### src/rtl/lfsr_pkg.sv
// Shared definitions for the LFSR random-number arbiter slice.
// Holds the arbiter FSM state encoding and the LFSR default seed.
package lfsr_pkg;

    typedef enum logic [1:0] {
        ST_SERVE  = 2'd0,
        ST_SEED   = 2'd1,
        ST_WARMUP = 2'd2
    } state_t;

    localparam int DEFAULT_SEED = 1;

endpackage

### src/rtl/lfsr_core.sv
// Shift-right LFSR register; load has priority over step, holds otherwise.
// Ports: clk, areset (async, active-low), step, load, load_value, q.
module lfsr_core
    import lfsr_pkg::*;
#(
    parameter int No_of_Bits = 5
) (
    input  logic                  clk,
    input  logic                  areset,
    input  logic                  step,
    input  logic                  load,
    input  logic [No_of_Bits-1:0] load_value,
    output logic [No_of_Bits-1:0] q
);

    logic [No_of_Bits-1:0] r_q;
    logic [No_of_Bits-1:0] w_next;

    assign w_next = {^r_q[No_of_Bits-2:0], r_q[No_of_Bits-1:1]};

    always_ff @(posedge clk or negedge areset) begin
        if (!areset) begin
            r_q <= No_of_Bits'(DEFAULT_SEED);
        end else if (load) begin
            r_q <= load_value;
        end else if (step) begin
            r_q <= w_next;
        end
    end

    assign q = r_q;

endmodule

### src/rtl/lfsr_rng_arbiter.sv
// Round-robin sharing of one LFSR among N_REQ requesters, with seeding and warm-up.
// Ports: clk, areset, seed_load, seed_value, req -> gnt, rnd_out, busy.
module lfsr_rng_arbiter
    import lfsr_pkg::*;
#(
    parameter int No_of_Bits    = 5,
    parameter int N_REQ         = 4,
    parameter int WARMUP_CYCLES = 8
) (
    input  logic                  clk,
    input  logic                  areset,
    input  logic                  seed_load,
    input  logic [No_of_Bits-1:0] seed_value,
    input  logic [N_REQ-1:0]      req,
    output logic [N_REQ-1:0]      gnt,
    output logic [No_of_Bits-1:0] rnd_out,
    output logic                  busy
);

    localparam int PW  = $clog2(N_REQ);
    localparam int WCW = (WARMUP_CYCLES < 2) ? 1 : $clog2(WARMUP_CYCLES + 1);

    // Rotate so rr_ptr sits at bit 0, keep the lowest set bit, rotate back.
    function automatic logic [N_REQ-1:0] rr_pick(
        input logic [N_REQ-1:0] r,
        input logic [PW-1:0]    p
    );
        logic [2*N_REQ-1:0] dbl;
        logic [N_REQ-1:0]   rot;
        logic [N_REQ-1:0]   pk;
        dbl = {r, r} >> p;
        rot = dbl[N_REQ-1:0];
        pk  = rot & (~rot + N_REQ'(1));
        dbl = {pk, pk} << p;
        return dbl[2*N_REQ-1:N_REQ];
    endfunction

    function automatic logic [PW-1:0] oh2idx(input logic [N_REQ-1:0] oh);
        logic [PW-1:0] idx;
        idx = '0;
        for (int k = 0; k < N_REQ; k++) begin
            if (oh[k]) idx = PW'(k);
        end
        return idx;
    endfunction

    state_t                r_state;
    state_t                w_state_nxt;
    logic [N_REQ-1:0]      r_gnt;
    logic [N_REQ-1:0]      w_gnt_nxt;
    logic [No_of_Bits-1:0] r_rnd;
    logic [PW-1:0]         r_ptr;
    logic [PW-1:0]         w_ptr_nxt;
    logic [WCW-1:0]        r_cnt;
    logic [WCW-1:0]        w_cnt_nxt;
    logic [No_of_Bits-1:0] r_seed;
    logic [No_of_Bits-1:0] w_seed_eff;
    logic [No_of_Bits-1:0] w_q;
    logic [N_REQ-1:0]      w_pick;
    logic [PW-1:0]         w_gidx;
    logic                  w_step;
    logic                  w_load;

    lfsr_core #(
        .No_of_Bits(No_of_Bits)
    ) u_core (
        .clk       (clk),
        .areset    (areset),
        .step      (w_step),
        .load      (w_load),
        .load_value(w_seed_eff),
        .q         (w_q)
    );

    // All-zero seed would lock the LFSR; substitute the default.
    assign w_seed_eff = (r_seed == '0) ? No_of_Bits'(DEFAULT_SEED) : r_seed;

    assign w_pick    = rr_pick(req, r_ptr);
    assign w_gidx    = oh2idx(w_pick);
    assign w_ptr_nxt = (w_gidx == PW'(N_REQ - 1)) ? '0 : w_gidx + PW'(1);

    always_comb begin
        w_state_nxt = r_state;
        w_gnt_nxt   = '0;
        w_cnt_nxt   = r_cnt;
        w_step      = 1'b0;
        w_load      = 1'b0;
        unique case (r_state)
            ST_SERVE: begin
                if (seed_load) begin
                    w_state_nxt = ST_SEED;
                end else if (|req) begin
                    w_gnt_nxt = w_pick;
                    w_step    = 1'b1;
                end
            end
            ST_SEED: begin
                // A repeated pulse keeps us here; the newest seed is used.
                if (!seed_load) begin
                    w_load    = 1'b1;
                    w_cnt_nxt = WCW'(WARMUP_CYCLES);
                    w_state_nxt = (WARMUP_CYCLES > 0) ? ST_WARMUP : ST_SERVE;
                end
            end
            ST_WARMUP: begin
                if (seed_load) begin
                    w_state_nxt = ST_SEED;
                end else begin
                    w_step    = 1'b1;
                    w_cnt_nxt = r_cnt - WCW'(1);
                    if (r_cnt == WCW'(1)) w_state_nxt = ST_SERVE;
                end
            end
            default: w_state_nxt = ST_SERVE;
        endcase
    end

    always_ff @(posedge clk or negedge areset) begin
        if (!areset) begin
            r_state <= ST_SERVE;
            r_gnt   <= '0;
            r_rnd   <= '0;
            r_ptr   <= '0;
            r_cnt   <= '0;
            r_seed  <= '0;
        end else begin
            r_state <= w_state_nxt;
            r_gnt   <= w_gnt_nxt;
            r_cnt   <= w_cnt_nxt;
            if (seed_load) r_seed <= seed_value;
            if (|w_gnt_nxt) begin
                r_rnd <= w_q;
                r_ptr <= w_ptr_nxt;
            end
        end
    end

    assign gnt     = r_gnt;
    assign rnd_out = r_rnd;
    assign busy    = (r_state != ST_SERVE);

endmodule

### config.mk
export PLATFORM = asap7
export DESIGN_NAME = lfsr_rng_arbiter
export DESIGN_NICKNAME = d
export VERILOG_FILES = /design/src/rtl/lfsr_pkg.sv /design/src/rtl/lfsr_core.sv /design/src/rtl/lfsr_rng_arbiter.sv
export SDC_FILE = /design/constraint.sdc
export NUM_CORES = 1
export LEC_CHECK = 0
export ABC_CLOCK_PERIOD_IN_PS = 330
export BUFFER_PORTS_ARGS = -buffer_cell BUFx4_ASAP7_75t_R
export CORE_ASPECT_RATIO = 0.8
export CORE_MARGIN = 1.5
export CORE_UTILIZATION = 40
export CORNER = TC
export CTS_CLUSTER_DIAMETER = 40
export CTS_CLUSTER_SIZE = 30
export DETAILED_ROUTE_END_ITERATION = 8
export PLACE_DENSITY_LB_ADDON = 0.2
export SYNTH_ARGS = -nofsm -noshare
export SYNTH_HDL_FRONTEND = slang
export SYNTH_SLANG_ARGS = --single-unit
export TNS_END_PERCENT = 5
### constraint.sdc
# times in ps, capacitances in fF
create_clock -name clk -period 330 [get_ports clk]
set_input_delay 16.5 -clock clk [delete_from_list [all_inputs] [get_ports clk]]
set_output_delay 16.5 -clock clk [all_outputs]
set_load 5 [all_outputs]
Word level (Yosys, flattened, before mapping). Cells that the tools add are included. W data, S select, Z words.

Register bits: 27. Latch bits: 0. RAM bits: 0. Memory bits (read-only): 0. Input bits: 12. Output and inout bits: 10. Memories kept: 0.

Add/sub/neg operators: 3. Multiply operators: 0. Divide/modulo/power cells: 0. Magnitude comparators: 0. Eq/ne operators: 8. Shifts and indexed selects: 2. Muxes and demuxes: 23. Bitwise gates (word level): 2. Reductions and logical operators: 10.

Operator list (number): $mux W4 (5); $mux W5 (3); $mux W2 (7); $pmux W4 S2 (1); $reduce_or A4 Y1 (2); $shl A8 B2 Y8 (1); $shr A8 B2 Y4 (1); $ne A2 B2 Y1 const B (3); $pmux W2 S3 (1); $reduce_and A3 Y1 (2); $reduce_bool A2 Y1 (3); $logic_not A5 Y1 (1); $mux W1 (5); $add A4 B1 Y4 const B (1); $and A4 B4 Y4 (1); $eq A2 B2 Y1 const B (2); $eq A4 B1 Y1 const B (1); $not A4 Y4 (1); $reduce_xor A4 Y1 (1); $sub A4 B1 Y4 const B (1); $ne A3 B3 Y1 const B (1); $add A2 B1 Y2 const B (1); $eq A2 B1 Y1 const B (1); $logic_not A2 Y1 (1); $pmux W1 S2 (1).

Depth between registers and ports, before layout. Gate-level depths: netlist (run 1).

Word-level depth: 10. Depth in mapped cells: 7. Mapped depth without buffers: 5.

Modules after synthesis. From an unflattened synthesis (run 1), not the netlist that was laid out.

Cells, all modules: 159. Area total of the unflattened synthesis: 22.439 µm².

By module, submodules not included: lfsr_rng_arbiter (instances 1, cells an instance 128, area an instance 17.904 µm², seq. area each 8.340 µm²); lfsr_core (instances 1, cells an instance 31, area an instance 4.534 µm², seq. area each 1.895 µm²).

Worst setup path before layout (run 1). Ideal clock, no wire load.

Path kind: register to register. Start: reg r_state[1]. End: reg u_core.r_q[4], in the netlist u_core.q[4]. Library setup time: 25.3 ps. Data arrival time: 218.4 ps. Required time: 304.7 ps. Path slack: 86.3 ps. Cell stages (with the launch flop): 8. Cells stage by stage: DFFASRHQNx1 BUFx6f AND2x4 INVx3 OA211x2 BUFx6f OA211x2 AOI21x1.

Longest elaborated chain between the ends: 3. Elaborated cells between the ends (all ways): 7.

RTL lines: from (decl) (line lfsr_rng_arbiter.sv:47) `state_t r_state;`; from (signal assigned) (line lfsr_rng_arbiter.sv:127) `r_state <= w_state_nxt;`; $eq A2 B2 Y1 (tied with other cells) (line lfsr_rng_arbiter.sv:88) `unique case (r_state)`; $pmux W1 S2 / $mux W1 (equally long branches) (line lfsr_rng_arbiter.sv:88); $reduce_bool A2 Y1 (no line) / $mux W5 (equally long branches); to (signal assigned) (line lfsr_core.sv:23) `r_q <= No_of_Bits'(DEFAULT_SEED);`; to (signal assigned) (line lfsr_core.sv:25) `r_q <= load_value;`; to (signal assigned) (line lfsr_core.sv:27) `r_q <= w_next;`; to (decl) (line lfsr_core.sv:16) `logic [No_of_Bits-1:0] r_q;`.

Parallel ways exist; a longest one is shown, timed or not. A chain may end at the register's enable or synchronous reset.

Worst setup path after layout (run 1).
Start: reg r_state[0]. End: reg r_ptr[1].

Longest elaborated chain between the ends: 3.

RTL lines: $logic_not A2 Y1 (line lfsr_rng_arbiter.sv:88); $mux W4 (line lfsr_rng_arbiter.sv:88); $reduce_or A4 Y1 (line lfsr_rng_arbiter.sv:131) `if (|w_gnt_nxt) begin`; to (signal assigned) (line lfsr_rng_arbiter.sv:133) `r_ptr <= w_ptr_nxt;`; to (decl) (line lfsr_rng_arbiter.sv:52) `logic [PW-1:0] r_ptr;`.

No other way between the ends.

==> qor.yml, run 1 <==
timing:
  maxSlewViolCount: 0
  rsz0062_at_grt: "no"
  period_needed_ps: 275
  slew_headroom: 0.613
  tns_ps: 0
  period_share: 0.832
  hold_viol_final: 0
  finalSetupViolCount: 0
  fmaxAchievable_mhz: 3640
  worst_slew_pin_slew_ps: 124
  skew_ps: 4.64
power:
  ir_drop_uv: 2520
  p_sw_uw: 122
  switching_share: 0.366
  power_density_nw_per_um2: 12000
  clockPowerShare: 0.152
  seqPwrFrac: 0.428
  pwr-share-comb: 0.420
  p_leak_nw: 18.0
  p_int_uw: 211
  power_uw: 333
global_route:
  grt_overflow: 0
  grt_pass1_vias: 1451
  grt_pass1_wl_um: 625
  grt_max_degree: 28
  grt_use_total: 0.0439
clocking:
  cts_setup_buffers: 0
  clk_path_buf_depth: 2
  cts_buffers: 3
  clkLatencyLatePin_ps: 51
  cts_sinks: 27
  clkTransAtPathRegs_ps: 44
  cts-root-buf: "BUFx2"
  htreeDepth: 1
  cts_tree: "done"
floorplanning:
  top_level_ports: 22
  die_w_um: 11.3
  die_h_um: 9.62
  fp-row-count: 24
  core_area_um2: 53.5
  initial_core_util: 0.410
  dieArea_um2: 109
synthesis:
  synth_area_leader_cell: "DFFASRHQNx1"
  synth_area_leaders: "DFFASRHQNx1 47%, AO21x1 6.4%, INVx1 4.8%"
  synth_area_um2: 21.9
  avgSynthCellArea_um2: 0.142
  syn_inst: 155
  synth_seq_cells: 27
  synth_top_cell_area_share: 0.466
  ys_seq_area_frac: 0.466
  ys_types: 31
  synth_warnings: 1
drt:
  detail-route-antenna-nets: 0
  viasPerCell: 5.79
  drt-total-wl_um: 375
  vias: 1541
  drc: 0
  drtIter0Drc: 24
  dr.pass1.iters: 3
  wire_per_inst_um: 1.41
placed_design:
  port-buffer-count: 21
  dp.cells: 243
  dpl.hpwl_um: 285
  dpl_cell_area_um2: 25.9
  globalplace.congestion: 0.495
cells_and_area:
  syn2layout_area_growth_pct: 26.2
  final_cell_mix: "27 x DFFASRHQNx1, 27 x TIEHIx1, 24 x INVx1, 22 x BUFx2, 21 x BUFx4"
  ff_latch_area_um2: 10.2
  antenna_cells: 0
  final_cells: 266
  fillCellCount: 298
  multi_input_area_um2: 9.71
  layout.nets: 231
  final_layout_size_suffix_gt1_frac: 0.317
  final_area_um2: 27.7
setup_path:
  endpoint_kind: "flip-flop"
  required_ps: 367
  critPathMaxFanout: 16
  worstPathArrival_ps: 311
  crit_type: "flip-flop to flip-flop"
  cp-start-kind: "flip-flop"
run_status:
  status: "finished, final reports clean"
run:
  maxCapViolations: 0
min_path:
  hold_path_class: "input pin to flip-flop"
[cell usage after synthesis (all sizes together)]
| cell type | count |
|---|---|
| NAND2 | 10 |
| OR2 | 1 |
| NOR3 | 1 |
| AND5 | 2 |
| NAND3 | 1 |
| AO21 | 17 |
| XNOR2 | 3 |
| DFFASRHQN | 27 |
| OA211 | 5 |
| OR5 | 1 |
| AND2 | 4 |
| OA21 | 8 |
| NOR2 | 9 |
| AO211 | 1 |
| AOI21 | 4 |
| AO22 | 3 |
| OR4 | 2 |
| AND3 | 6 |
| OAI21 | 1 |
| INV | 25 |
| OAI22 | 1 |
| TIEHI | 1 |
| BUF | 8 |
| OR3 | 4 |
| AOI22 | 1 |
| AND4 | 9 |
[final cells by class]
type                    count  share of cell area
flip-flops and latches     27               0.370
well taps                  48              0.0506
repair buffers             41               0.131
tie cells                  27              0.0427
multi-input cells          94               0.351
inverters                  25              0.0405
clock buffers               4              0.0153
[metal layers]
metal / share of wire / track usage / wire length [um] / vias up
M1: - / - / - / 624
M2: 0.40 / 0.0952 / 151 / 846
M3: 0.50 / 0.0891 / 187 / 61
M4: 0.064 / 0.0157 / 24 / 10
M5: 0.032 / 0.0131 / 12 / 0
M6: 0 / 0 / 0 / 0
M7: 0 / 0 / 0 / -
[per-stage QoR]
step,setup WS [ps],hold WS [ps],util
6_report,55.4,7.52,0.517
5_1_grt,43.5,8.01,0.517
4_1_cts,54.2,1.96,0.516
3_5_place_dp,62.3,31.4,0.483
3_3_place_gp,65.3,31.1,0.483
2_1_floorplan,86.3,-10.2,-
[worst max-delay path, cell delays in order (launching register included)]
cell         delay, ps
DFFASRHQNx1         97
AND2x4              36
AND3x1              74
AO21x1              31
OA21x2              21
[worst paths after layout]
kind	start	end	slack (ps)	cells after the start
min in group asynchronous	areset	r_seed[1]	13	3
max in group asynchronous	areset	u_core.q[0]	255	3
worst max register to register	r_state[0]	r_ptr[1]	55	4
worst max-delay path	r_state[0]	r_ptr[1]	55	4
worst min register to register	r_cnt[3]	r_cnt[3]	65	1
worst min-delay path	req[3]	gnt[0]	8	4
[power groups by stage]
stage	clock [mW]	combinational, mW	sequential [mW]
after floorplan	0	0.115	0.139
after detailed placement	0	0.136	0.146
after global routing	0.0539	0.147	0.144
final	0.0505	0.140	0.142
after global placement	0	0.135	0.145
after CTS	0.0519	0.140	0.143
[kinds of logic after synthesis]
kind of cell           count (synthesis)  share of synthesized area
AO/OA/AOI/OAI                         41                      0.201
XOR/XNOR                               3                     0.0219
buffers and inverters                 33                     0.0890
flip-flops                            27                      0.466
other                                  1                    0.00199
AND/OR/NAND/NOR                       50                      0.220
[sequential cells by signal (all words and copies together) (netlist names)]
name and flops:
r_ptr 2, gnt 4, rnd_out 5, u_core.q 5, r_seed 5, r_cnt 4, r_state 2
[what timing repair did]
item	4_1_cts	5_1_grt
resized for setup	0	0
hold buffers	18	1
hold endpoints to repair	35	1
Power figures use the tool's default switching activity.
==> run 2: changes to the inputs <==
--- a/config.mk
+++ b/config.mk
@@ -5,7 +5,8 @@
 export SDC_FILE = /design/constraint.sdc
 export NUM_CORES = 1
 export LEC_CHECK = 0
-export ABC_CLOCK_PERIOD_IN_PS = 330
+export ABC_AREA = 1
+export ABC_CLOCK_PERIOD_IN_PS = 255
 export BUFFER_PORTS_ARGS = -buffer_cell BUFx4_ASAP7_75t_R
 export CORE_ASPECT_RATIO = 0.8
 export CORE_MARGIN = 1.5
==> constraint.sdc (replaced) <==
# times in ps, capacitances in fF
create_clock -name clk -period 255 [get_ports clk]
set_input_delay 12.75 -clock clk [delete_from_list [all_inputs] [get_ports clk]]
set_output_delay 12.75 -clock clk [all_outputs]
set_load 5 [all_outputs]
==> qor.yml, run 2 <==
run_status:
  status: "finished, violations left"
  failed_checks: "negative setup slack"
timing:
  period_needed_ps: 270  # -4.27 ps
  rsz0062_at_grt: "yes"
  slew_headroom: 0.618  # +0.00593
  period_share: 1.06  # +0.228
  hold_viol_final: 0  # unchanged
  holdWs_ps: 6.59  # -0.935 ps
  maxSlewViolCount: 0  # unchanged
  worst_slew_pin_slew_ps: 122  # -1.90 ps
  setup_ws_ps: -15.3  # -70.7 ps
  fmaxAchievable_mhz: 3700  # +1.6%
  finalSetupViolCount: 6  # +6
  tns_ps: -52.8  # -52.8 ps
  skew_ps: 4.81  # +0.176 ps
clocking:
  cts_sinks: 27  # unchanged
  cts_buffers: 3  # unchanged
  clkTransAtPathRegs_ps: 44  # about the same
  clkLatencyLatePin_ps: 51  # about the same
  clk_path_buf_depth: 2  # unchanged
  cts_tree: "done"
  htreeDepth: 1  # unchanged
  cts-root-buf: "BUFx2"
global_route:
  grt_pass1_vias: 1672  # +15%
  grt_max_degree: 28  # unchanged
  grt_overflow: 0  # unchanged
  grt_pass1_wl_um: 733  # +17%
  grt_use_total: 0.0469  # +0.00299
cells_and_area:
  multi_input_area_um2: 12.5  # +28%
  fin_util: 0.546  # +0.0290
  layout.nets: 274  # +19%
  final_layout_size_suffix_gt1_frac: 0.379  # +0.0628
  antenna_cells: 0  # unchanged
  final_cell_mix: "27 x DFFASRHQNx1, 27 x TIEHIx1, 23 x INVx1, 22 x BUFx2, 21 x BUFx4"
  final_cells: 311  # +17%
  fillCellCount: 354  # +19%
  syn2layout_area_growth_pct: 30.0
  final_area_um2: 32.3  # +16%
  ff_latch_area_um2: 10.2  # unchanged
setup_path:
  endpoint: "r_ptr[0]"
  r2r_start: "r_ptr[0]"
  endpoint_kind: "flip-flop"
  worst_r2r_endpoint: "r_ptr[0]"
  critPathMaxFanout: 4  # -12
  crit_type: "flip-flop to flip-flop"
  worstPathArrival_ps: 307  # -4 ps
  cp-start-kind: "flip-flop"
  reg2reg_slack_ps: -15  # -71 ps
  r2r_cells: 9  # +5
  worstSetupStartpoint: "r_ptr[0]"
  required_ps: 291  # -75 ps
synthesis:
  synth_warnings: 1  # unchanged
  synth_top_cell_area_share: 0.412  # -0.0540
  synth_area_um2: 24.8  # +13%
  syn_inst: 177  # +14%
  yosys_most_used_dff: "DFFASRHQNx1"
  synth_seq_cells: 27  # unchanged
  ys_types: 31  # unchanged
  synth_area_leader_cell: "DFFASRHQNx1"
  synth_area_leaders: "DFFASRHQNx1 41%, AO21x1 6.0%, NOR2x1 6.0%"
  synth_commonest_cells: "27 x DFFASRHQNx1, 23 x INVx1, 17 x AO21x1, 17 x NOR2x1, 12 x AOI21x1"
  yosysMostFrequentCell: "DFFASRHQNx1"
  ys_seq_area_frac: 0.412  # -0.0540
  async_flop_share: 1.00  # unchanged
  avgSynthCellArea_um2: 0.140  # -0.97%
placed_design:
  globalplace.congestion: 0.523  # +5.6%
  port-buffer-count: 21  # unchanged
  dp_slack_ps: -10.6  # -72.9 ps
  dp.cells: 286  # +18%
  dpl.hpwl_um: 330  # +16%
  dpl_cell_area_um2: 30.3  # +17%
power:
  power_density_nw_per_um2: 21400  # +78%
  p_leak_nw: 22.2  # +23%
  power_uw: 689  # +110%
  ir_drop_uv: 4550  # +81%
min_path:
  hold_path_class: "input pin to flip-flop"
floorplanning:
  fp-row-count: 25  # +4.2%
  die_w_um: 11.8  # +4.7%
  dieArea_um2: 119  # +9.2%
  initial_core_util: 0.420  # +0.0104
  die_h_um: 10.0  # +4.4%
  core_area_um2: 59.0  # +10%
  top_level_ports: 22  # unchanged
drt:
  detail-route-antenna-nets: 0  # unchanged
  dr.pass1.iters: 2  # -1
  drtIter0Drc: 45  # +88%
  drt-total-wl_um: 413  # +10%
  drc: 0  # unchanged
  viasPerCell: 5.46  # -5.8%
  vias: 1697  # +10%
  wire_per_inst_um: 1.33  # -5.8%
run:
  maxCapViolations: 0  # unchanged
-- run 2: power by group --
group          switching [mW]  internal (mW)  total [mW]
clock                  0.0362         0.0161      0.0523
sequential             0.0266          0.166       0.192
combinational           0.239          0.205       0.445
-- run 2: metal layers --
| layer | vias to the layer above | wire, um | share of wire | GRT usage |
|---|---|---|---|---|
| M7 | - | 0 | 0 | 0 |
| M3 | 54 | 176 | 0.43 | 0.0841 |
| M1 | 711 | - | - | - |
| M4 | 13 | 27 | 0.065 | 0.0160 |
| M5 | 0 | 18 | 0.044 | 0.0159 |
| M2 | 919 | 191 | 0.46 | 0.114 |
| M6 | 0 | 0 | 0 | 0 |
-- run 2: logic make-up after synthesis --
| group | count (synthesis) | share of synthesized area |
|---|---|---|
| simple gates | 61 | 0.248 |
| compound gates | 52 | 0.232 |
| buf+inv | 33 | 0.0864 |
| flops | 27 | 0.412 |
| xor+xnor | 3 | 0.0194 |
| other cells | 1 | 0.00176 |
-- run 2: layout make-up --
type / instances / share of cell area
clock buffers: 4 / 0.00904
inverters: 29 / 0.0434
multi-input cells: 116 / 0.386
flip-flops and latches: 27 / 0.317
well taps: 50 / 0.0452
tie cells: 27 / 0.0366
repair buffers: 58 / 0.162
-- run 2: worst min path at each step --
stage | startpoint | endpoint | cells after the start
3_5_place_dp | areset | r_state[1] | 1
5_1_grt | seed_load | r_state[0] | 3
6_report | seed_load | r_state[0] | 3
4_1_cts | seed_load | r_state[0] | 3
2_1_floorplan | areset | u_core.q[0] | 0
3_3_place_gp | areset | r_cnt[2] | 1
-- run 2: repair_timing --
| item | CTS | global route |
|---|---|---|
| gates resized for setup | 2 | 0 |
| setup buffers | 2 | 0 |
| hold buffers | 18 | 0 |
| endpoints found under the hold margin | 33 | 0 |
| pin swaps | 13 | 0 |
| gates cloned | 1 | 0 |
| endpoints found under the setup margin | 6 | 6 |
-- run 2: critical path, stage by stage (launching register included) --
cell	delay, ps
DFFASRHQNx1	74
BUFx3	33
AND2x4	22
OAI21x1	16
AND2x2	24
NOR2x1	15
OAI21x1	25
BUFx3	23
NAND2x1	9
OAI22x1	14
==> run 3: changes to the inputs <==
--- a/config.mk
+++ b/config.mk
@@ -5,7 +5,7 @@
 export SDC_FILE = /design/constraint.sdc
 export NUM_CORES = 1
 export LEC_CHECK = 0
-export ABC_AREA = 1
+export ABC_AREA = 0
 export ABC_CLOCK_PERIOD_IN_PS = 255
 export BUFFER_PORTS_ARGS = -buffer_cell BUFx4_ASAP7_75t_R
 export CORE_ASPECT_RATIO = 0.8
==> qor.yml, run 3 (synthesis results as in run 1) <==
floorplanning:
  fp-row-count: 24  # -4.0%
  top_level_ports: 22  # unchanged
  dieArea_um2: 109  # -8.5%
  die_w_um: 11.3  # -4.5%
  die_h_um: 9.62  # -4.2%
  initial_core_util: 0.410  # -0.0104
  core_area_um2: 53.5  # -9.3%
placed_design:
  dpl.hpwl_um: 285  # -14%
  port-buffer-count: 21  # unchanged
  globalplace.congestion: 0.491  # -6.1%
  dpl_cell_area_um2: 26.6  # -12%
  dp.cells: 250  # -13%
  dp_slack_ps: 21.7  # +32.3 ps
clocking:
  clkLatencyLatePin_ps: 51  # about the same
  clk_path_buf_depth: 2  # unchanged
  cts_tree: "done"
  cts-root-buf: "BUFx2"
  htreeDepth: 1  # unchanged
  cts_resized: 0  # -2
  cts_setup_buffers: 0  # -2
  clkTransAtPathRegs_ps: 44  # about the same
  cts_hold_buf: 19  # +1
  cts_buffers: 3  # unchanged
  cts_sinks: 27  # unchanged
drt:
  wire_per_inst_um: 1.36  # +2.3%
  drc: 0  # unchanged
  dr.pass1.iters: 2  # unchanged
  wl_m3_um: 181  # +2.8%
  vias: 1563  # -7.9%
  detail-route-antenna-nets: 0  # unchanged
  drt-total-wl_um: 371  # -10%
  drtIter0Drc: 11  # -76%
  wl_m4_um: 24  # -11%
  m2_length_um: 154  # -19%
  viasPerCell: 5.73  # +4.9%
setup_path:
  worstPathArrival_ps: 278  # -29 ps
  critPathMaxFanout: 7  # +3
  worstSetupStartpoint: "r_state[0]"
  critPathSlowestCell: "DFFASRHQNx1"
  cp-start-kind: "flip-flop"
  reg2reg_slack_ps: 13  # +28 ps
  r2r_cells: 5  # -4
  required_ps: 291  # about the same
  endpoint: "u_core.q[0]"
  slowest_delay_ps: 88  # +14 ps
  r2r_start: "r_state[0]"
  crit_type: "flip-flop to flip-flop"
  worstPathCellList: "OR2x2 -> OA211x2 -> BUFx3 -> INVx1 -> AO21x2"
  worst_r2r_endpoint: "u_core.q[0]"
  endpoint_kind: "flip-flop"
cells_and_area:
  fillCellCount: 290  # -18%
  final_cells: 273  # -12%
  final_area_um2: 28.4  # -12%
  final_cell_mix: "27 x DFFASRHQNx1, 27 x TIEHIx1, 24 x INVx1, 22 x BUFx2, 21 x BUFx4"
  antenna_cells: 0  # unchanged
  layout.nets: 238  # -13%
  syn2layout_area_growth_pct: 29.2
  final_layout_size_suffix_gt1_frac: 0.338  # -0.0415
global_route:
  grt_pass1_wl_um: 621  # -15%
  grt_max_degree: 28  # unchanged
  grt_pass1_vias: 1444  # -14%
  grt_use_total: 0.0438  # -0.00313
  grt_overflow: 0  # unchanged
timing:
  finalSetupViolCount: 0  # -6
  period_share: 0.949  # -0.111
  worst_slew_pin_slew_ps: 120  # -1.82 ps
  period_needed_ps: 242  # -28.3 ps
  rsz0062_at_grt: "no"
  fmaxAchievable_mhz: 4130  # +12%
  maxSlewViolCount: 0  # unchanged
  hold_viol_final: 0  # unchanged
  slew_headroom: 0.624  # +0.00568
  skew_ps: 5.69  # +0.873 ps
  setup_ws_ps: 13.0  # +28.3 ps
  tns_ps: 0  # +52.8 ps
run:
  maxCapViolations: 0  # unchanged
power:
  ir_drop_uv: 3350  # -26%
  power_density_nw_per_um2: 15600  # -27%
  p_leak_nw: 18.9  # -15%
run_status:
  status: "finished, final reports clean"
min_path:
  hold_path_class: "input pin to flip-flop"
run 3: final cells by class:
type,instances,area (um2),area share
Multi-Input combinational cell,94,9.71,0.342
Timing Repair Buffer,48,4.29,0.151
Tap cell,48,1.40,0.0494
Clock buffer,4,0.423,0.0149
Inverter,25,1.12,0.0396
Tie cell,27,1.18,0.0416
Sequential cell,27,10.2,0.361
run 3: report_power, final:
group	switching [mW]	internal, mW
clock network	0.0364	0.0287
registers	0.0263	0.149
logic	0.0967	0.105
total	0.159	0.282
run 3: worst min path at each step:
stage,endpoint,slack (ps),from,depth (start not counted)
final,gnt[0],4,req[3],4
after floorplan,u_core.q[0],-14,areset,0
after global placement,r_seed[1],28,areset,1
after global routing,gnt[0],0.5,req[3],4
after detailed placement,r_seed[1],28,areset,1
after CTS,gnt[0],2,req[3],4
run 3: metrics by stage:
stage          power (mW)  hold WS, ps   util
2_1_floorplan       0.329        -13.9      -
3_3_place_gp        0.374         27.5  0.496
3_5_place_dp        0.376         27.7  0.496
4_1_cts             0.445         2.05  0.530
5_1_grt             0.460        0.490  0.530
6_report            0.441         4.01  0.530
run 3: routing by layer:
metal	vias to the layer above	track usage	share of wire
M7	-	0	0
M6	0	0	0
M5	0	0.0103	0.030
M4	12	0.0157	0.065
M3	70	0.0894	0.49
M2	843	0.0965	0.42
M1	638	-	-
run 3: worst max-delay path, delay by kind of cell (launching register included):
kind            cells  cell delay [ps]
flops               1               88
compound gates      2               61
buf+inv             2               42
simple gates        1               36
